Note: the PDK is modified. The flow below ran on IHP SG13G2 with a modified .lib file, in which the cells' delays, pin capacitances and power were randomly rescaled. The results are therefore not those of the original IHP SG13G2. The other PDK files (.lef, .gds, wire RC) are unchanged.

===== src/rtl/cfg_pkg.sv =====
// System-level configuration shared by the stack command arbiter.
package cfg_pkg;
  localparam int unsigned ENGS_N = 4;
endpackage


===== src/rtl/stk_pkg.sv =====
// Stack command types: opcode encoding and requester tag.
package stk_pkg;
  localparam int unsigned TagW = (cfg_pkg::ENGS_N > 1) ? $clog2(cfg_pkg::ENGS_N) : 1;

  typedef enum logic [1:0] {
    OP_NOP  = 2'd0,
    OP_PUSH = 2'd1,
    OP_POP  = 2'd2
  } opcode_t;

  typedef logic [TagW-1:0] tag_t;
endpackage


===== src/rtl/stk_tag_fifo.sv =====
// In-order FIFO of requester tags for outstanding POPs; Depth must be a power of two >= 2.
module stk_tag_fifo #(
  parameter int unsigned Depth = 4,
  parameter int unsigned TagW  = $bits(stk_pkg::tag_t)
) (
  input  logic            clk,
  input  logic            arst_n,
  input  logic            push_i,
  input  logic [TagW-1:0] push_tag_i,
  input  logic            pop_i,
  output logic            full_o,
  output logic            empty_o,
  output logic [TagW-1:0] head_o
);
  localparam int unsigned AddrW = $clog2(Depth);

  // Extra MSB on each pointer separates full from empty when the addresses match.
  logic [AddrW:0]    wr_ptr_q, rd_ptr_q;
  logic [TagW-1:0]   mem_q [Depth];
  logic              do_push, do_pop;

  assign empty_o = (wr_ptr_q == rd_ptr_q);
  assign full_o  = (wr_ptr_q[AddrW] != rd_ptr_q[AddrW]) &&
                   (wr_ptr_q[AddrW-1:0] == rd_ptr_q[AddrW-1:0]);
  assign head_o  = mem_q[rd_ptr_q[AddrW-1:0]];
  assign do_push = push_i & ~full_o;
  assign do_pop  = pop_i & ~empty_o;

  always_ff @(posedge clk or negedge arst_n) begin
    if (!arst_n) begin
      wr_ptr_q <= '0;
      rd_ptr_q <= '0;
    end else begin
      if (do_push) wr_ptr_q <= wr_ptr_q + 1'b1;
      if (do_pop)  rd_ptr_q <= rd_ptr_q + 1'b1;
    end
  end

  always_ff @(posedge clk) begin
    if (do_push) mem_q[wr_ptr_q[AddrW-1:0]] <= push_tag_i;
  end
endmodule


===== src/rtl/stk_cmd_arb.sv =====
// Round-robin arbiter sharing one stack command port; routes POP responses back to their issuer.
module stk_cmd_arb
  import stk_pkg::*;
#(
  parameter int unsigned ENGS_N    = cfg_pkg::ENGS_N,
  parameter int unsigned W         = 128,
  parameter int unsigned TAG_DEPTH = 4
) (
  input  logic              clk,
  input  logic              arst_n,
  input  opcode_t           i_cmd_opcode [ENGS_N],
  input  logic [W-1:0]      i_cmd_dat    [ENGS_N],
  output logic [ENGS_N-1:0] o_cmd_ack,
  output logic              o_stk_vld,
  output opcode_t           o_stk_opcode,
  output logic [W-1:0]      o_stk_dat,
  input  logic              i_stk_rdy,
  input  logic              i_stk_rsp_vld,
  input  logic [W-1:0]      i_stk_rsp_dat,
  output logic [ENGS_N-1:0] o_rsp_vld,
  output logic [W-1:0]      o_rsp_dat,
  output logic              o_err
);
  localparam int unsigned IdxW = (ENGS_N > 1) ? $clog2(ENGS_N) : 1;

  logic [IdxW-1:0]   rr_ptr_q, rr_ptr_d, winner, tag_head;
  logic [ENGS_N-1:0] eligible, rsp_vld_q;
  logic [W-1:0]      rsp_dat_q;
  logic              found, accept, tag_full, tag_empty, tag_push, tag_pop, err_q;
  int unsigned       idx;

  // POPs are held off while every tag slot is in use (registered occupancy only).
  always_comb begin
    for (int unsigned r = 0; r < ENGS_N; r++) begin
      eligible[r] = (i_cmd_opcode[r] != OP_NOP) && !((i_cmd_opcode[r] == OP_POP) && tag_full);
    end
  end

  always_comb begin
    found  = 1'b0;
    winner = rr_ptr_q;
    idx    = 0;
    for (int unsigned k = 0; k < ENGS_N; k++) begin
      idx = (32'(rr_ptr_q) + k) % ENGS_N;
      if (!found && eligible[idx]) begin
        found  = 1'b1;
        winner = idx[IdxW-1:0];
      end
    end
  end

  always_comb begin
    o_stk_vld    = found;
    o_stk_opcode = found ? i_cmd_opcode[winner] : OP_NOP;
    o_stk_dat    = found ? i_cmd_dat[winner] : '0;
    accept       = found & i_stk_rdy;
    o_cmd_ack    = accept ? (ENGS_N'(1) << winner) : '0;
    rr_ptr_d     = accept ? IdxW'((32'(winner) + 32'd1) % ENGS_N) : rr_ptr_q;
    tag_push     = accept && (o_stk_opcode == OP_POP);
    tag_pop      = i_stk_rsp_vld && !tag_empty;
  end

  stk_tag_fifo #(
    .Depth (TAG_DEPTH),
    .TagW  (IdxW)
  ) u_tag_fifo (
    .clk        (clk),
    .arst_n     (arst_n),
    .push_i     (tag_push),
    .push_tag_i (winner),
    .pop_i      (tag_pop),
    .full_o     (tag_full),
    .empty_o    (tag_empty),
    .head_o     (tag_head)
  );

  always_ff @(posedge clk or negedge arst_n) begin
    if (!arst_n) begin
      rr_ptr_q  <= '0;
      rsp_vld_q <= '0;
      rsp_dat_q <= '0;
      err_q     <= 1'b0;
    end else begin
      rr_ptr_q  <= rr_ptr_d;
      rsp_vld_q <= tag_pop ? (ENGS_N'(1) << tag_head) : '0;
      if (tag_pop) rsp_dat_q <= i_stk_rsp_dat;
      if (i_stk_rsp_vld && tag_empty) err_q <= 1'b1;
    end
  end

  assign o_rsp_vld = rsp_vld_q;
  assign o_rsp_dat = rsp_dat_q;
  assign o_err     = err_q;
endmodule


===== config.mk =====
export PLATFORM = ihp-sg13g2
export DESIGN_NAME = stk_cmd_arb
export DESIGN_NICKNAME = d
export VERILOG_FILES = /design/src/rtl/cfg_pkg.sv /design/src/rtl/stk_pkg.sv /design/src/rtl/stk_tag_fifo.sv /design/src/rtl/stk_cmd_arb.sv
export SDC_FILE = /design/constraint.sdc
export NUM_CORES = 1
export LEC_CHECK = 0
export BUFFER_PORTS_ARGS = -buffer_cell sg13g2_buf_2
export CORE_AREA = 18 18 300 303
export DETAILED_ROUTE_END_ITERATION = 12
export DIE_AREA = 0 0 318 321
export LIB_FILES = /design/modified/sg13g2_stdcell_typ_1p20V_25C.lib
export PLACE_DENSITY = 0.49
export SYNTH_ARGS = -nofsm -noshare
export SYNTH_HDL_FRONTEND = slang
export SYNTH_SLANG_ARGS = --single-unit

===== constraint.sdc =====
create_clock -name clk -period 3.3 [get_ports clk]
set_clock_uncertainty 0.15 [all_clocks]
set_input_delay 0.33 -clock clk [delete_from_list [all_inputs] [get_ports clk]]
set_output_delay 0.33 -clock clk [all_outputs]
set_load 0.03 [all_outputs]

===== ihp-sg13g2_excerpts/config.mk =====
# Some lines of ihp-sg13g2/config.mk
# A value set with ?= is a default, which the design's own settings replace.
export DONT_USE_CELLS += \
sg13g2_lgcp_1 \
sg13g2_sighold \
sg13g2_slgcp_1 \
sg13g2_dfrbp_2
export IO_PLACER_V ?= Metal2
export IO_PLACER_H ?= Metal3
export CORE_MARGIN ?= 17.5
export PLACE_DENSITY ?= 0.65
export MIN_ROUTING_LAYER    ?= Metal2
export MAX_ROUTING_LAYER    ?= Metal5

===== ihp-sg13g2_excerpts/tech.lef =====
# Some lines of ihp-sg13g2/lef/sg13g2_tech.lef
LAYER Metal2
  TYPE ROUTING ;
  DIRECTION VERTICAL ;
  PITCH 0.48 ;
  WIDTH 0.20 ;
END Metal2
LAYER Metal3
  TYPE ROUTING ;
  DIRECTION HORIZONTAL ;
  PITCH 0.42 ;
  WIDTH 0.20 ;
END Metal3
LAYER Metal4
  TYPE ROUTING ;
  DIRECTION VERTICAL ;
  PITCH 0.48 ;
  WIDTH 0.20 ;
END Metal4
LAYER Metal5
  TYPE ROUTING ;
  DIRECTION HORIZONTAL ;
  PITCH 0.42 ;
  WIDTH 0.20 ;
END Metal5
# Some lines of ihp-sg13g2/lef/sg13g2_stdcell.lef
SITE CoreSite
  CLASS CORE ;
  SIZE 0.48 BY 3.78 ;
END CoreSite

===== ihp-sg13g2_excerpts/setRC.tcl =====
# Some lines of ihp-sg13g2/setRC.tcl
# kohm/um and pF/um, for estimates until the routed wires are extracted.
set_layer_rc -layer Metal2 -resistance 2.53519E-03 -capacitance 1.69121E-04
set_layer_rc -layer Metal3 -resistance 1.54329E-03 -capacitance 1.82832E-04
set_layer_rc -layer Metal4 -resistance 6.31424E-04 -capacitance 1.66454E-04
set_layer_rc -layer Metal5 -resistance 6.84051E-04 -capacitance 8.57431E-05
set_wire_rc -signal -resistance 2.07259E-03 -capacitance 1.73072E-04
set_wire_rc -clock -resistance 2.48603E-03 -capacitance 1.44812E-04

===== ihp-sg13g2_excerpts/modified/cells.lib =====
/* Modified .lib (not the original IHP SG13G2 values) */
/* An excerpt, not the whole library; the values are the modified ones that the flow read. Cells:
   for some kinds of gate, the type with the most instances after synthesis of the first run. Some
   cells of the worst setup path after layout of the first run are included. Delay tables are given
   for some arcs of that path, cut to the rows and columns near its slews and loads. Where several
   tables fit an arc's edges, the slowest sets its delay; tables that set no delay on this path are
   left out. Further tables are examples, with their first few index points only. Other cells,
   attributes and tables are omitted. */
/* /design/modified/sg13g2_stdcell_typ_1p20V_25C.lib (modified) */
library (sg13g2_stdcell_typ_1p20V_25C) {
  delay_model : table_lookup;
  capacitive_load_unit (1,pf);
  leakage_power_unit : "1pW";
  time_unit : "1ns";
  voltage_unit : "1V";
  nom_voltage : 1.2;
  power_lut_template (POWER_7x7ds1) {
    variable_1 : input_transition_time;
    variable_2 : total_output_net_capacitance;
  }
  lu_table_template (TIMING_DELAY_7x7ds1) {
    variable_1 : input_net_transition;
    variable_2 : total_output_net_capacitance;
  }
  power_lut_template (passive_POWER_7x1ds1) {
    variable_1 : input_transition_time;
  }
  cell (sg13g2_a21o_1) {
    area : 12.7008;
    cell_leakage_power : 88.6458;
    pin (X) {
      direction : "output";
      function : "((A1*A2)+B1)";
      max_capacitance : 0.3;
    }
    pin (A1) {
      direction : "input";
      capacitance : 0.00301651;
      rise_capacitance : 0.00300808;
      fall_capacitance : 0.00302496;
    }
    pin (A2) {
      direction : "input";
      capacitance : 0.00311615;
      rise_capacitance : 0.00316504;
      fall_capacitance : 0.00306724;
    }
    pin (B1) {
      direction : "input";
      capacitance : 0.00292111;
      rise_capacitance : 0.00299252;
      fall_capacitance : 0.00284971;
    }
  }
  cell (sg13g2_a221oi_1) {
    area : 14.5152;
    pin (Y) {
      direction : "output";
      function : "!((A1*A2)+(B1*B2)+C1)";
      max_capacitance : 0.3;
      timing () {
        related_pin : "A1";
        timing_sense : negative_unate;
        timing_type : combinational;
        when : "(A2 * B1 * !B2 * !C1)";
        cell_rise (TIMING_DELAY_7x7ds1) {
          index_1 ("0.0186, 0.0966");
          index_2 ("0.001, 0.0234");
          values ( \
            "0.185815, 0.534789", \
            "0.235138, 0.587772" \
          );
        }
      }
    }
    pin (A1) {
      direction : "input";
      capacitance : 0.00329287;
      rise_capacitance : 0.00326479;
      fall_capacitance : 0.00332095;
    }
    pin (A2) {
      direction : "input";
      capacitance : 0.00333274;
      rise_capacitance : 0.00338634;
      fall_capacitance : 0.00327915;
    }
    pin (B1) {
      direction : "input";
      capacitance : 0.00324623;
      rise_capacitance : 0.00323699;
      fall_capacitance : 0.00325546;
    }
    pin (B2) {
      direction : "input";
      capacitance : 0.00335285;
      rise_capacitance : 0.00342463;
      fall_capacitance : 0.00328109;
    }
    pin (C1) {
      direction : "input";
      capacitance : 0.00317005;
      rise_capacitance : 0.00325604;
      fall_capacitance : 0.00308406;
    }
  }
  cell (sg13g2_and2_1) {
    area : 9.072;
    cell_leakage_power : 86.6943;
    pin (X) {
      direction : "output";
      function : "(A*B)";
      max_capacitance : 0.3;
      timing () {
        related_pin : "A";
        timing_sense : positive_unate;
        timing_type : combinational;
        cell_fall (TIMING_DELAY_7x7ds1) {
          index_1 ("0.0966, 0.174, 0.3294");
          index_2 ("0.001, 0.0234, 0.039");
          values ( \
            "0.08634, 0.141359, 0.175021", \
            "0.106419, 0.162976, 0.196837", \
            "0.134558, 0.194628, 0.228468" \
          );
        }
      }
      internal_power () {
        related_pin : "B";
        rise_power (POWER_7x7ds1) {
          index_1 ("0.0186, 0.0966, 0.174");
          index_2 ("0.001, 0.0234, 0.039");
          values ( \
            "0.0061981, 0.00651733, 0.00651919", \
            "0.00600255, 0.00628832, 0.00636473", \
            "0.00596693, 0.00620514, 0.00623271" \
          );
        }
      }
    }
    pin (A) {
      direction : "input";
      capacitance : 0.00246628;
      rise_capacitance : 0.00246804;
      fall_capacitance : 0.00246452;
    }
    pin (B) {
      direction : "input";
      capacitance : 0.00246004;
      rise_capacitance : 0.00251181;
      fall_capacitance : 0.00240826;
    }
  }
  cell (sg13g2_buf_1) {
    area : 7.2576;
    cell_leakage_power : 49.6426;
    pin (X) {
      direction : "output";
      function : "A";
      max_capacitance : 0.3;
    }
    pin (A) {
      direction : "input";
      capacitance : 0.00169754;
      rise_capacitance : 0.00171955;
      fall_capacitance : 0.00167554;
    }
  }
  cell (sg13g2_buf_16) {
    area : 45.36;
    pin (X) {
      direction : "output";
      function : "A";
      max_capacitance : 4.8;
      timing () {
        related_pin : "A";
        timing_sense : positive_unate;
        timing_type : combinational;
        cell_rise (TIMING_DELAY_7x7ds1) {
          index_1 ("0.0186, 0.0966");
          index_2 ("0.001, 0.3744");
          values ( \
            "0.0722008, 0.167625", \
            "0.120757, 0.217721" \
          );
        }
      }
    }
    pin (A) {
      direction : "input";
      capacitance : 0.0127874;
      rise_capacitance : 0.0130018;
      fall_capacitance : 0.012573;
    }
  }
  cell (sg13g2_dfrbpq_1) {
    area : 48.9888;
    cell_leakage_power : 316.52;
    pin (Q) {
      direction : "output";
      function : "IQ";
      max_capacitance : 0.3;
    }
    pin (CLK) {
      direction : "input";
      capacitance : 0.00224344;
      rise_capacitance : 0.00240517;
      fall_capacitance : 0.00205475;
      internal_power () {
        rise_power (passive_POWER_7x1ds1) {
          index_1 ("0.0186, 0.0966, 0.174");
          values ( \
            "0.013919, 0.0134322, 0.0134655" \
          );
        }
      }
    }
    pin (D) {
      direction : "input";
      capacitance : 0.00114989;
      rise_capacitance : 0.00114172;
      fall_capacitance : 0.00115807;
    }
    pin (RESET_B) {
      direction : "input";
      capacitance : 0.00412019;
      rise_capacitance : 0.00412824;
      fall_capacitance : 0.00411349;
    }
    ff (IQ,IQN) {
      clear : "RESET_B'";
      clocked_on : "CLK";
      next_state : "D";
    }
  }
  cell (sg13g2_dfrbpq_2) {
    area : 50.8032;
    pin (Q) {
      direction : "output";
      function : "IQ";
      max_capacitance : 0.6;
      timing () {
        related_pin : "CLK";
        timing_sense : non_unate;
        timing_type : rising_edge;
        cell_fall (TIMING_DELAY_7x7ds1) {
          index_1 ("0.0186, 0.0966, 0.174");
          index_2 ("0.001, 0.0468, 0.078");
          values ( \
            "0.188479, 0.258961, 0.298578", \
            "0.230941, 0.301342, 0.341001", \
            "0.259547, 0.329942, 0.369606" \
          );
        }
      }
    }
    pin (CLK) {
      direction : "input";
      capacitance : 0.00225104;
      rise_capacitance : 0.00241305;
      fall_capacitance : 0.00206203;
    }
    pin (D) {
      direction : "input";
      capacitance : 0.00115286;
      rise_capacitance : 0.0011448;
      fall_capacitance : 0.00116092;
    }
    pin (RESET_B) {
      direction : "input";
      capacitance : 0.00415588;
      rise_capacitance : 0.00416427;
      fall_capacitance : 0.00414889;
    }
    ff (IQ,IQN) {
      clear : "RESET_B'";
      clocked_on : "CLK";
      next_state : "D";
    }
  }
  cell (sg13g2_inv_1) {
    area : 5.4432;
    cell_leakage_power : 51.6626;
    pin (Y) {
      direction : "output";
      function : "!(A)";
      max_capacitance : 0.3;
      timing () {
        related_pin : "A";
        timing_sense : negative_unate;
        timing_type : combinational;
        cell_rise (TIMING_DELAY_7x7ds1) {
          index_1 ("0.0186, 0.0966");
          index_2 ("0.001, 0.0234");
          values ( \
            "0.0248833, 0.102725", \
            "0.0481984, 0.154129" \
          );
        }
      }
    }
    pin (A) {
      direction : "input";
      capacitance : 0.00318287;
      rise_capacitance : 0.00324031;
      fall_capacitance : 0.00312544;
    }
  }
  cell (sg13g2_mux4_1) {
    area : 38.1024;
    cell_leakage_power : 353.381;
    pin (X) {
      direction : "output";
      function : "(A0*(!S0*!S1))+(A1*(S0*!S1))+(A2*(!S0*S1))+(A3*(S0*S1))";
      max_capacitance : 0.3;
      timing () {
        related_pin : "S0";
        timing_sense : negative_unate;
        timing_type : combinational;
        when : "(A2 * !A3 * S1)";
        cell_fall (TIMING_DELAY_7x7ds1) {
          index_1 ("0.0186, 0.0966");
          index_2 ("0.0234, 0.039");
          values ( \
            "0.36127, 0.413967", \
            "0.412953, 0.46579" \
          );
        }
      }
      internal_power () {
        related_pin : "S1";
        rise_power (POWER_7x7ds1) {
          index_1 ("0.0186, 0.0966");
          index_2 ("0.001, 0.0234, 0.039");
          values ( \
            "0.0050568, 0.00526026, 0.00529133", \
            "0.00525631, 0.00550274, 0.00551893" \
          );
        }
      }
    }
    pin (A0) {
      direction : "input";
      capacitance : 0.00247634;
      rise_capacitance : 0.00251503;
      fall_capacitance : 0.00243764;
    }
    pin (A1) {
      direction : "input";
      capacitance : 0.00245617;
      rise_capacitance : 0.00249249;
      fall_capacitance : 0.00241986;
    }
    pin (A2) {
      direction : "input";
      capacitance : 0.00247513;
      rise_capacitance : 0.00251229;
      fall_capacitance : 0.00243798;
    }
    pin (A3) {
      direction : "input";
      capacitance : 0.0025301;
      rise_capacitance : 0.00256622;
      fall_capacitance : 0.00249398;
    }
    pin (S0) {
      direction : "input";
      capacitance : 0.00734141;
      rise_capacitance : 0.00874929;
      fall_capacitance : 0.00593354;
    }
    pin (S1) {
      direction : "input";
      capacitance : 0.00446606;
      rise_capacitance : 0.00451524;
      fall_capacitance : 0.00441689;
    }
  }
  cell (sg13g2_nand2_1) {
    area : 7.2576;
    cell_leakage_power : 41.4353;
    pin (Y) {
      direction : "output";
      function : "!(A*B)";
      max_capacitance : 0.3;
      timing () {
        related_pin : "A";
        timing_sense : negative_unate;
        timing_type : combinational;
        cell_rise (TIMING_DELAY_7x7ds1) {
          index_1 ("0.0186, 0.0966");
          index_2 ("0.001, 0.0234, 0.039");
          values ( \
            "0.0395293, 0.151137, 0.226367", \
            "0.0760477, 0.225353, 0.303266" \
          );
        }
      }
    }
    pin (A) {
      direction : "input";
      capacitance : 0.00285707;
      rise_capacitance : 0.00289836;
      fall_capacitance : 0.00281578;
    }
    pin (B) {
      direction : "input";
      capacitance : 0.00294834;
      rise_capacitance : 0.00306507;
      fall_capacitance : 0.0028316;
    }
  }
  cell (sg13g2_nor3_1) {
    area : 9.072;
    cell_leakage_power : 45.6404;
    pin (Y) {
      direction : "output";
      function : "!(A+B+C)";
      max_capacitance : 0.3;
    }
    pin (A) {
      direction : "input";
      capacitance : 0.00264966;
      rise_capacitance : 0.00261371;
      fall_capacitance : 0.0026856;
    }
    pin (B) {
      direction : "input";
      capacitance : 0.00265959;
      rise_capacitance : 0.00265113;
      fall_capacitance : 0.00266805;
    }
    pin (C) {
      direction : "input";
      capacitance : 0.00255091;
      rise_capacitance : 0.00261904;
      fall_capacitance : 0.00248278;
    }
  }
  cell (sg13g2_nor3_2) {
    area : 16.3296;
    pin (Y) {
      direction : "output";
      function : "!(A+B+C)";
      max_capacitance : 0.6;
      timing () {
        related_pin : "C";
        timing_sense : negative_unate;
        timing_type : combinational;
        cell_fall (TIMING_DELAY_7x7ds1) {
          index_1 ("0.0966, 0.174, 0.3294");
          index_2 ("0.001, 0.0468");
          values ( \
            "0.0733299, 0.205269", \
            "0.0919201, 0.263973", \
            "0.114445, 0.351765" \
          );
        }
      }
    }
    pin (A) {
      direction : "input";
      capacitance : 0.00506853;
      rise_capacitance : 0.00501064;
      fall_capacitance : 0.00512641;
    }
    pin (B) {
      direction : "input";
      capacitance : 0.00506158;
      rise_capacitance : 0.00506013;
      fall_capacitance : 0.00506303;
    }
    pin (C) {
      direction : "input";
      capacitance : 0.00490323;
      rise_capacitance : 0.00505397;
      fall_capacitance : 0.00475248;
    }
  }
  cell (sg13g2_o21ai_1) {
    area : 9.072;
    cell_leakage_power : 59.5208;
    pin (Y) {
      direction : "output";
      function : "!((A1+A2)*B1)";
      max_capacitance : 0.3;
      timing () {
        related_pin : "A1";
        timing_sense : negative_unate;
        timing_type : combinational;
        cell_rise (TIMING_DELAY_7x7ds1) {
          index_1 ("0.0186, 0.0966, 0.174");
          index_2 ("0.001, 0.0234, 0.039");
          values ( \
            "0.0862255, 0.288479, 0.426969", \
            "0.122999, 0.330281, 0.469137", \
            "0.14691, 0.366057, 0.505421" \
          );
        }
      }
    }
    pin (A1) {
      direction : "input";
      capacitance : 0.00316926;
      rise_capacitance : 0.00325633;
      fall_capacitance : 0.00308218;
    }
    pin (A2) {
      direction : "input";
      capacitance : 0.00314016;
      rise_capacitance : 0.00331589;
      fall_capacitance : 0.00296444;
    }
    pin (B1) {
      direction : "input";
      capacitance : 0.00301705;
      rise_capacitance : 0.00310164;
      fall_capacitance : 0.00293246;
    }
  }
  cell (sg13g2_or2_1) {
    area : 9.072;
    cell_leakage_power : 80.4265;
    pin (X) {
      direction : "output";
      function : "(A+B)";
      max_capacitance : 0.3;
      timing () {
        related_pin : "A";
        timing_sense : positive_unate;
        timing_type : combinational;
        cell_rise (TIMING_DELAY_7x7ds1) {
          index_1 ("0.0186, 0.0966");
          index_2 ("0.001, 0.0234");
          values ( \
            "0.064258, 0.139469", \
            "0.106625, 0.182432" \
          );
        }
      }
    }
    pin (A) {
      direction : "input";
      capacitance : 0.00254281;
      rise_capacitance : 0.00253308;
      fall_capacitance : 0.00255254;
    }
    pin (B) {
      direction : "input";
      capacitance : 0.00236603;
      rise_capacitance : 0.00241943;
      fall_capacitance : 0.00231263;
    }
  }
  cell (sg13g2_tiehi) {
    area : 7.2576;
    cell_leakage_power : 31.3557;
    pin (L_HI) {
      direction : "output";
      function : "1";
    }
  }
  cell (sg13g2_xnor2_1) {
    area : 14.5152;
    cell_leakage_power : 151.918;
    pin (Y) {
      direction : "output";
      function : "!(A^B)";
      max_capacitance : 0.3;
      timing () {
        related_pin : "A";
        timing_sense : positive_unate;
        timing_type : combinational;
        when : "B";
        cell_fall (TIMING_DELAY_7x7ds1) {
          index_1 ("0.0186, 0.0966, 0.174");
          index_2 ("0.001, 0.0234, 0.039");
          values ( \
            "0.0761765, 0.179706, 0.248483", \
            "0.114205, 0.217953, 0.286888", \
            "0.139286, 0.243545, 0.312406" \
          );
        }
      }
    }
    pin (A) {
      direction : "input";
      capacitance : 0.00601532;
      rise_capacitance : 0.00605083;
      fall_capacitance : 0.0059798;
    }
    pin (B) {
      direction : "input";
      capacitance : 0.00544449;
      rise_capacitance : 0.00546728;
      fall_capacitance : 0.0054217;
    }
  }
}

(results with the modified .lib)
# Cells and area after synthesis of the first run, for the excerpt's cell types
[synth_cell_usage] lib_cell="dfrbpq_1" count=149 area_um2=7299.3
[synth_cell_usage] lib_cell="and2_1" count=132 area_um2=1197.5
[synth_cell_usage] lib_cell="mux4_1" count=131 area_um2=4991.4
[synth_cell_usage] lib_cell="buf_1" count=61 area_um2=442.7
[synth_cell_usage] lib_cell="o21ai_1" count=17 area_um2=154.2
[synth_cell_usage] lib_cell="nor3_1" count=14 area_um2=127.0
[synth_cell_usage] lib_cell="inv_1" count=11 area_um2=59.9
[synth_cell_usage] lib_cell="nand2_1" count=9 area_um2=65.3
[synth_cell_usage] lib_cell="xnor2_1" count=6 area_um2=87.1
[synth_cell_usage] lib_cell="a21o_1" count=4 area_um2=50.8
[synth_cell_usage] lib_cell="or2_1" count=4 area_um2=36.3
[synth_cell_usage] lib_cell="buf_16" count=2 area_um2=90.7
[synth_cell_usage] lib_cell="a221oi_1" count=2 area_um2=29.0
[synth_cell_usage] lib_cell="nor3_2" count=1 area_um2=16.3
[synth_cell_usage] lib_cell="tiehi" count=1 area_um2=7.3
[synth_cell_usage] lib_cell="types not in the excerpt (22)" count=204 area_um2=3312.9
[synth_cell_usage] lib_cell="total" count=748 area_um2=17967.9

# Slew, load and delay along the final worst setup path of the first run
# Loads are pin plus wire capacitance. Wire resistance can move a delay away from a plain table lookup.
[layout_path_start] path_type="register to output" launch_clock_arrival_ns=0.3432
[layout_path_arcs] lib_cell="dfrbpq_2" arc="CLK->Q" edges="rise->fall" wire_delay_in_ns=0.0000 in_slew_ns=0.0254 load_cap_pF=0.0102 arc_delay_ns=0.2063
[layout_path_arcs] lib_cell="xnor2_1" arc="A->Y" edges="fall->fall" wire_delay_in_ns=0.0001 in_slew_ns=0.0331 load_cap_pF=0.0215 arc_delay_ns=0.1776
[layout_path_arcs] lib_cell="nor4_2" arc="B->Y" edges="fall->rise" wire_delay_in_ns=0.0004 in_slew_ns=0.1500 load_cap_pF=0.0152 arc_delay_ns=0.3882
[layout_path_arcs] lib_cell="nor3_2" arc="C->Y" edges="rise->fall" wire_delay_in_ns=0.0003 in_slew_ns=0.3238 load_cap_pF=0.0125 arc_delay_ns=0.1724
[layout_path_arcs] lib_cell="a21o_2" arc="B1->X" edges="fall->fall" wire_delay_in_ns=0.0002 in_slew_ns=0.1282 load_cap_pF=0.0114 arc_delay_ns=0.3116
[layout_path_arcs] lib_cell="a221oi_1" arc="A1->Y" edges="fall->rise" wire_delay_in_ns=0.0002 in_slew_ns=0.0753 load_cap_pF=0.0080 arc_delay_ns=0.3321
[layout_path_arcs] lib_cell="buf_8" arc="A->X" edges="rise->rise" wire_delay_in_ns=0.0001 in_slew_ns=0.2908 load_cap_pF=0.0812 arc_delay_ns=0.2303
[layout_path_arcs] lib_cell="buf_16" arc="A->X" edges="rise->rise" wire_delay_in_ns=0.0007 in_slew_ns=0.0782 load_cap_pF=0.0485 arc_delay_ns=0.1214
[layout_path_arcs] lib_cell="mux4_1" arc="S0->X" edges="rise->fall" wire_delay_in_ns=0.0001 in_slew_ns=0.0361 load_cap_pF=0.0317 arc_delay_ns=0.4001
[layout_path_arcs] lib_cell="and2_1" arc="A->X" edges="fall->fall" wire_delay_in_ns=0.0017 in_slew_ns=0.1650 load_cap_pF=0.0079 arc_delay_ns=0.1215
[layout_path_arcs] lib_cell="buf_8" arc="A->X" edges="fall->fall" wire_delay_in_ns=0.0001 in_slew_ns=0.0365 load_cap_pF=0.0414 arc_delay_ns=0.1102
[layout_path_end] t_arrival_ns=2.9202 t_required_ns=2.8200 path_slack_ns=-0.1002

(results with the modified .lib)
==> summary.md, run 1 <==
| Metric | Value |
|---|---|
| Initial Utilization | 22.5% |
| Commonest non-fill, non-tap cell in the layout | buf_2 |
| All-Layer GR Usage | about an eighth |
| Placed insts | 1748 |
| Vias per cell | 6.07 |
| Hold Crit Class | primary input to flip-flop |
| Initial DRC Count | 867 |
| Seq/Total Area, Yosys | 40.6% |
| Final non-filler cell total | 1887 |
| Die W | 318 um |
| WL/cell | 51.3 um |
| Worst-margin pin slew | roughly 0.43 ns |
| Fill cells | 4809 |
| Detailed-route DRC error count | 0 |
| Hold Vio Cnt, Final | 0 |
| Yosys warnings | 1 |
| Finished Core Util | 41.3% |
| Syn Inst Count | approximately 750 |
| P&R area growth vs syn | 83.6% |
| Cell taking the most area after synthesis | dfrbpq_1 |
| Layout cell share with drive strength beyond 1 | 58.9% |
| Diodes inserted | 0 |
| Final Wtd Congestion | ~0.73 |
| Relative slew slack | ~83% |
| Mapped cell area | 18000 um^2 |
| Die H | 321 um |
| CP most frequent cell | buf_8 |
| Nets | 2530 |
| Worst-Skew Late Latency | 0.34 ns |
| Clk root buf | buf_16 |
| Total CTS buffers | 49 |
| Synthesized flop and latch total | 149 |
| Global-route wire length before repair | 124000 um |
| WS Path Type | flip-flop to primary output |
| Synth top area share | 40.6% |
| Dominant cells by area after synthesis | dfrbpq_1, mux4_1, mux2_1 |
| RSZ-0062 raised after global routing | yes |
| Critical path, cell by cell | xnor2_1, nor4_2, nor3_2, a21o_2, a221oi_1, buf_8, buf_16, mux4_1, and2_1, buf_8 |
| Sinks on Clock Net | 149 |
| Commonest non-fill, non-tap cells in the layout | buf_2, dfrbpq_1, mux4_1, mux2_1, buf_8 |
| TritonCTS clock tree | done |
| Critical path peak fanout | 6 |
| CTS clk-pin slew, worst paths | approximately 0.03 ns |
| Largest net degree at the start of global routing | 17 |
| Overall routed net length | 96700 um |
| Cell variety after synth | 37 |
| Hold Path Depth | 2 |
| Crit share post-route | 103% |
| Req. time, crit path | roughly 2.8 ns |
| Syn avg cell area | 24.0 um^2 |
| Crit path setup slack, layout | -0.100 ns |
| Metal3 WL | 44500 um |
| Final Max Tran Viols | 0 |
| H-tree depth | 5 |
| N_taps | 0 |
| PortBufs | slightly above 900 |
| Vias in the first global route | 11800 |
| Metal2 wire length | 46500 um |
| Vias | 11400 |
| Post-route minimum period | about 3.4 ns |
| Failing checks | max-fanout violations, negative setup slack |
| Largest stage delay on the critical path | 0.40 ns |
| Num ports | 920 |
| Row count | 75 |
| GR Overflow Total | 0 |
| CORE AREA | 79900 um^2 |
| CP arrival | 2.92 ns |
| CP Capture Type | primary output |
| Worst R2R Path Depth | 13 |
| Slowest CP cell | mux4_1 |
| Run status | complete, but fails checks |
| Crit path launch type | flip-flop |
| DRT Pass-1 Iters | 4 |
| Antenna Nets Post-Route | 0 |
| Fmax | about 290 MHz |
| Metal4 Wirelength | 5360 um |
| Final HPWL DP | 85900 um |
| Final setup violation count | 67 |
| Initial antenna violation count | 2 |
| Die area | 102000 um^2 |
| Max cap viols | 0 |
| Max-fanout violation count | 1 |
| Clk buf depth | 3 |
==> per-layer routing <==
layer   share of wire (%)  vias to the layer above  track usage [%]
Metal1                  -                     5345                -
Metal2                 48                     5679             27.0
Metal3                 46                      408             19.2
Metal4                5.5                       17             1.32
Metal5               0.34                        -            0.106
==> layout make-up <==
type                       count  area [um^2]  share of cell area (%)
inverter                      12         67.1                   0.203
multi-input combinational    507         9830                    29.8
timing repair buffer        1151        13400                    40.7
sequential                   149         7300                    22.1
tie                            8         58.1                   0.176
clock buffer                  60         2320                    7.04
==> cells by family after synthesis <==
kind of cell           share of synthesized area (%)
AO/OA/AOI/OAI                                   2.07
buffers and inverters                           5.14
other                                         0.0404
flip-flops                                      40.6
multiplexers                                    40.7
AND/OR/NAND/NOR                                 10.6
XOR/XNOR                                       0.808
==> Yosys cell counts <==
cell type	count
a221oi_1	2
a21oi_1	4
inv_2	1
or3_1	2
and2_1	132
nor2_1	10
xnor2_1	6
buf_4	6
or4_2	1
nor4_2	2
nor4_1	1
mux2_1	128
buf_16	2
mux4_1	131
nand2_1	9
a22oi_1	4
nand4_1	6
nand3_1	7
o21ai_1	17
and3_1	5
a21oi_2	2
buf_8	10
dfrbpq_1	149
nor3_1	14
nor2b_1	1
nand2b_1	3
nor3_2	1
or4_1	3
xor2_1	4
inv_1	11
tiehi	1
a21o_1	4
nor2_2	1
a21o_2	2
nand3b_1	1
or2_1	4
buf_1	61
==> sequential cells by signal, summed over array words and instances, names as in the netlist <==
signal	count
o_rsp_vld	4
rr_ptr_q	2
u_tag_fifo.mem_q	8
u_tag_fifo.wr_ptr_q	3
o_err	1
u_tag_fifo.rd_ptr_q	3
o_rsp_dat	128
==> what timing repair did <==
action                     4_1_cts  5_1_grt
setup endpoints to repair      134      138
hold buffers                     0       43
pin swaps                       16        6
setup buffers                   19       18
hold endpoints to repair         0       43
gates resized for setup        303      126
==> final timing paths <==
check                           slack (ns)                          endpoint                          startpoint
worst min-delay path                  0.07         o_rsp_dat[77]$_DFFE_PN0P_                   i_stk_rsp_dat[77]
worst max register to register        0.23  u_tag_fifo.mem_q[0][0]$_DFFE_PP_  u_tag_fifo.wr_ptr_q[2]$_DFFE_PN0P_
min in group asynchronous             0.13         o_rsp_dat[72]$_DFFE_PN0P_                              arst_n
max in group asynchronous             1.96         o_rsp_dat[24]$_DFFE_PN0P_                              arst_n
worst min register to register        0.20  u_tag_fifo.mem_q[1][1]$_DFFE_PP_    u_tag_fifo.mem_q[1][1]$_DFFE_PP_
worst max-delay path                 -0.10                   o_stk_opcode[1]  u_tag_fifo.wr_ptr_q[2]$_DFFE_PN0P_
==> critical path, delay by kind of cell (launching register included) <==
kind,cells,cell delay [ns]
mux,1,0.40
buf+inv,3,0.46
simple gates,3,0.68
xor+xnor,1,0.18
flops,1,0.21
compound gates,2,0.64
==> stage by stage <==
| stage | setup slack [ns] | cell area (um^2) | hold slack, ns | TNS [ns] |
|---|---|---|---|---|
| 2_1_floorplan | 0.157 | 18000 | 0.151 | 0 |
| 3_3_place_gp | -0.0910 | 26700 | 0.166 | -0.772 |
| 6_report | -0.100 | 33000 | 0.0662 | -3.04 |
| 3_5_place_dp | -0.189 | 26700 | 0.168 | -7.26 |
| 5_1_grt | -0.286 | 33000 | 0.00156 | -24.69 |
| 4_1_cts | -0.126 | 31200 | 0.0449 | -3.49 |
Power of run 1 is not shown: default switching activity piles up to over one toggle a cycle in this logic, so the estimate is an artifact.
==> inputs of run 2 (changes only) <==
Settings changed: CORE_AREA 18 18 300 303 to 18 18 296 299, DIE_AREA 0 0 318 321 to 0 0 314 317, PLACE_DENSITY 0.49 to 0.51, TNS_END_PERCENT from default to 10.
(results with the modified .lib)
==> run 2 against run 1 <==
The run still ends with max-fanout violations, negative setup slack unresolved. Core utilization fell by 0.16 points. Count of clock-buffer cells in the layout stayed put. Critical path depth grew 3. Largest cell class unchanged.
==> summary.md, run 2 (synthesis gave the netlist of run 1 again) <==
| Metric | Value |
|---|---|
| GR Overflow Total | 0 |
| Die area | around 100000 um^2 |
| Sinks on Clock Net | between 100 and 150 |
| Stages on the worst setup path | 13 |
| CP top delay family | buffers and inverters |
| Worst-Skew Late Latency | around 0.35 ns |
| Total CTS buffers | between 40 and 50 |
| Initial antenna violation count | 1 |
| Setup crit end | o_stk_dat[62] |
| Relative slew slack | 82.2% |
| Largest net degree at the start of global routing | 17 |
| N_taps | 0 |
| Overall routed net length | 94100 um |
| RR Startpoint | u_tag_fifo.rd_ptr_q[1]$_DFFE_PN0P_ |
| Max-fanout violation count | 1 |
| Global-route wire length before repair | around 120000 um |
| Clk buf depth | 3 |
| Number of flip-flops in the largest register | 128 |
| Antenna Nets Post-Route | 0 |
| WS Path Type | flip-flop to primary output |
| Die H | around 320 um |
| Post-route minimum period | around 3.4 ns |
| Final HPWL DP | roughly 83000 um |
| Fill cells | roughly 4700 |
| Num ports | 920 |
| All-Layer GR Usage | about an eighth |
| Req. time, crit path | 2.82 ns |
| TritonCTS clock tree | done |
| Buf/Inv on CP | 6 |
| Final Max Tran Viols | 0 |
| Beginning of the critical path | u_tag_fifo.rd_ptr_q[1]$_DFFE_PN0P_ |
| R2R setup slack | 0.36 ns |
| Run status | complete, but fails checks |
| Vias per cell | 6.02 |
| Die W | 314 um |
| Final setup violation count | 43 |
| Metal4 Wirelength | 4370 um |
| Critical register-to-register path endpoint | u_tag_fifo.mem_q[1][1]$_DFFE_PP_ |
| Slowest CP cell | a221oi_1 |
| CP arrival | 2.91 ns |
| Commonest non-fill, non-tap cell in the layout | buf_2 |
| Commonest non-fill, non-tap cells in the layout | buf_2, dfrbpq_1, mux4_1, mux2_1, and2_1 |
| Hold Crit Class | primary input to flip-flop |
| Fmax | 295 MHz |
| WL/cell | 50.5 um |
| Worst-margin pin slew | 0.447 ns |
| Detailed-route DRC error count | 0 |
| Critical path peak fanout | 8 |
| CORE AREA | 77600 um^2 |
| Row count | 74 |
| PortBufs | 919 |
| Diodes inserted | 0 |
| Nets | 2506 |
| Metal3 WL | ~44000 um |
| Crit path setup slack, layout | -0.0864 ns |
| CP most frequent cell | buf_16 |
| Largest stage delay on the critical path | 0.32 ns |
| Final Wtd Congestion | about 0.73 |
| Hold Vio Cnt, Final | 0 |
| Initial DRC Count | 738 |
| Critical path, cell by cell | xor2_1, buf_1, nor4_2, nor2_2, a21o_2, a221oi_1, buf_2, buf_16, buf_16, buf_16, mux4_1, and2_1, buf_8 |
| CP Capture Type | primary output |
| Post-place setup slack | -0.0633 ns |
| Crit share post-route | 103% |
| Metal2 wire length | 45300 um |
| Vias | 11200 |
| Max cap viols | 0 |
| Layout cell share with drive strength beyond 1 | around 58% |
| Finished Core Util | ~41% |
| H-tree depth | 5 |
| DRT Pass-1 Iters | 5 |
| Worst R2R Path Depth | 13 |
| Crit path launch type | flip-flop |
| P&R area growth vs syn | 77.7% |
| Initial Utilization | 23.2% |
| Vias in the first global route | about 12000 |
| RSZ-0062 raised after global routing | yes |
| Clk root buf | buf_16 |
| Final setup TNS | -1.04 ns |
| CTS clk-pin slew, worst paths | 0.03 ns |
| Failing checks | max-fanout violations, negative setup slack |
[run 2: cell count changes in the layout (fill, tap and decap cells not counted), sizes merged]
| cell | change |
|---|---|
| dlygate4sd3 | -17 |
| buf | -7 |
[run 2: area by class of cell]
| cell class | count | area (um^2) | area share [%] |
|---|---|---|---|
| Sequential cell | 149 | 7300 | 22.9 |
| Clock buffer | 60 | 2320 | 7.27 |
| Timing Repair Buffer | 1127 | 12400 | 38.9 |
| Tie cell | 8 | 58.1 | 0.182 |
| Inverter | 12 | 67.1 | 0.210 |
| Multi-Input combinational cell | 507 | 9770 | 30.6 |
[run 2: timing repair]
item                       in CTS  in global routing
cloned                          0                  0
hold buffers                    0                 26
setup endpoints to repair     134                134
pin swaps                      11                  9
hold endpoints to repair        0                 26
setup buffers                  13                 18
gates resized for setup       149                176
[run 2: how the worst min path moves through the flow]
stage               cells past startpoint                                  to                          startpoint  slack (ns)
floorplan                               1  u_tag_fifo.wr_ptr_q[2]$_DFFE_PN0P_  u_tag_fifo.wr_ptr_q[2]$_DFFE_PN0P_        0.15
global placement                        1  u_tag_fifo.rd_ptr_q[2]$_DFFE_PN0P_  u_tag_fifo.rd_ptr_q[2]$_DFFE_PN0P_        0.17
detailed placement                      1  u_tag_fifo.rd_ptr_q[2]$_DFFE_PN0P_  u_tag_fifo.rd_ptr_q[2]$_DFFE_PN0P_        0.17
CTS                                     2           o_rsp_dat[30]$_DFFE_PN0P_                   i_stk_rsp_dat[30]        0.02
global route                            2          o_rsp_dat[104]$_DFFE_PN0P_                  i_stk_rsp_dat[104]      0.0009
finish                                  2           o_rsp_dat[60]$_DFFE_PN0P_                   i_stk_rsp_dat[60]        0.06
[run 2: per-layer routing]
metal	vias to the layer above	GRT usage (%)	part of all wire, %
Metal5	-	0.0929	0.32
Metal4	12	0.775	4.6
Metal3	318	19.7	47
Metal2	5594	26.6	48
Metal1	5298	-	-
[run 2: worst reg2reg max path, stage delays in order (launching register included)]
cell      delay, ns
dfrbpq_1       0.20
xor2_1         0.14
buf_1          0.13
nor4_2         0.31
nor2_2         0.15
a21o_2         0.28
a221oi_1       0.32
buf_4          0.28
buf_8          0.14
buf_2          0.11
and3_2         0.17
buf_1          0.10
nor2_1         0.12
o21ai_1        0.18
[run 2: stage by stage]
step | hold WS, ns | area, um^2 | std cells
6_report | 0.0600 | 31900 | 1863
5_1_grt | 0.000894 | 31900 | 1863
3_5_place_dp | 0.170 | 26700 | 1747
3_3_place_gp | 0.172 | 26700 | 1747
2_1_floorplan | 0.151 | 18000 | 755
4_1_cts | 0.0206 | 30000 | 1820
Power of run 2 is left out for the same reason.
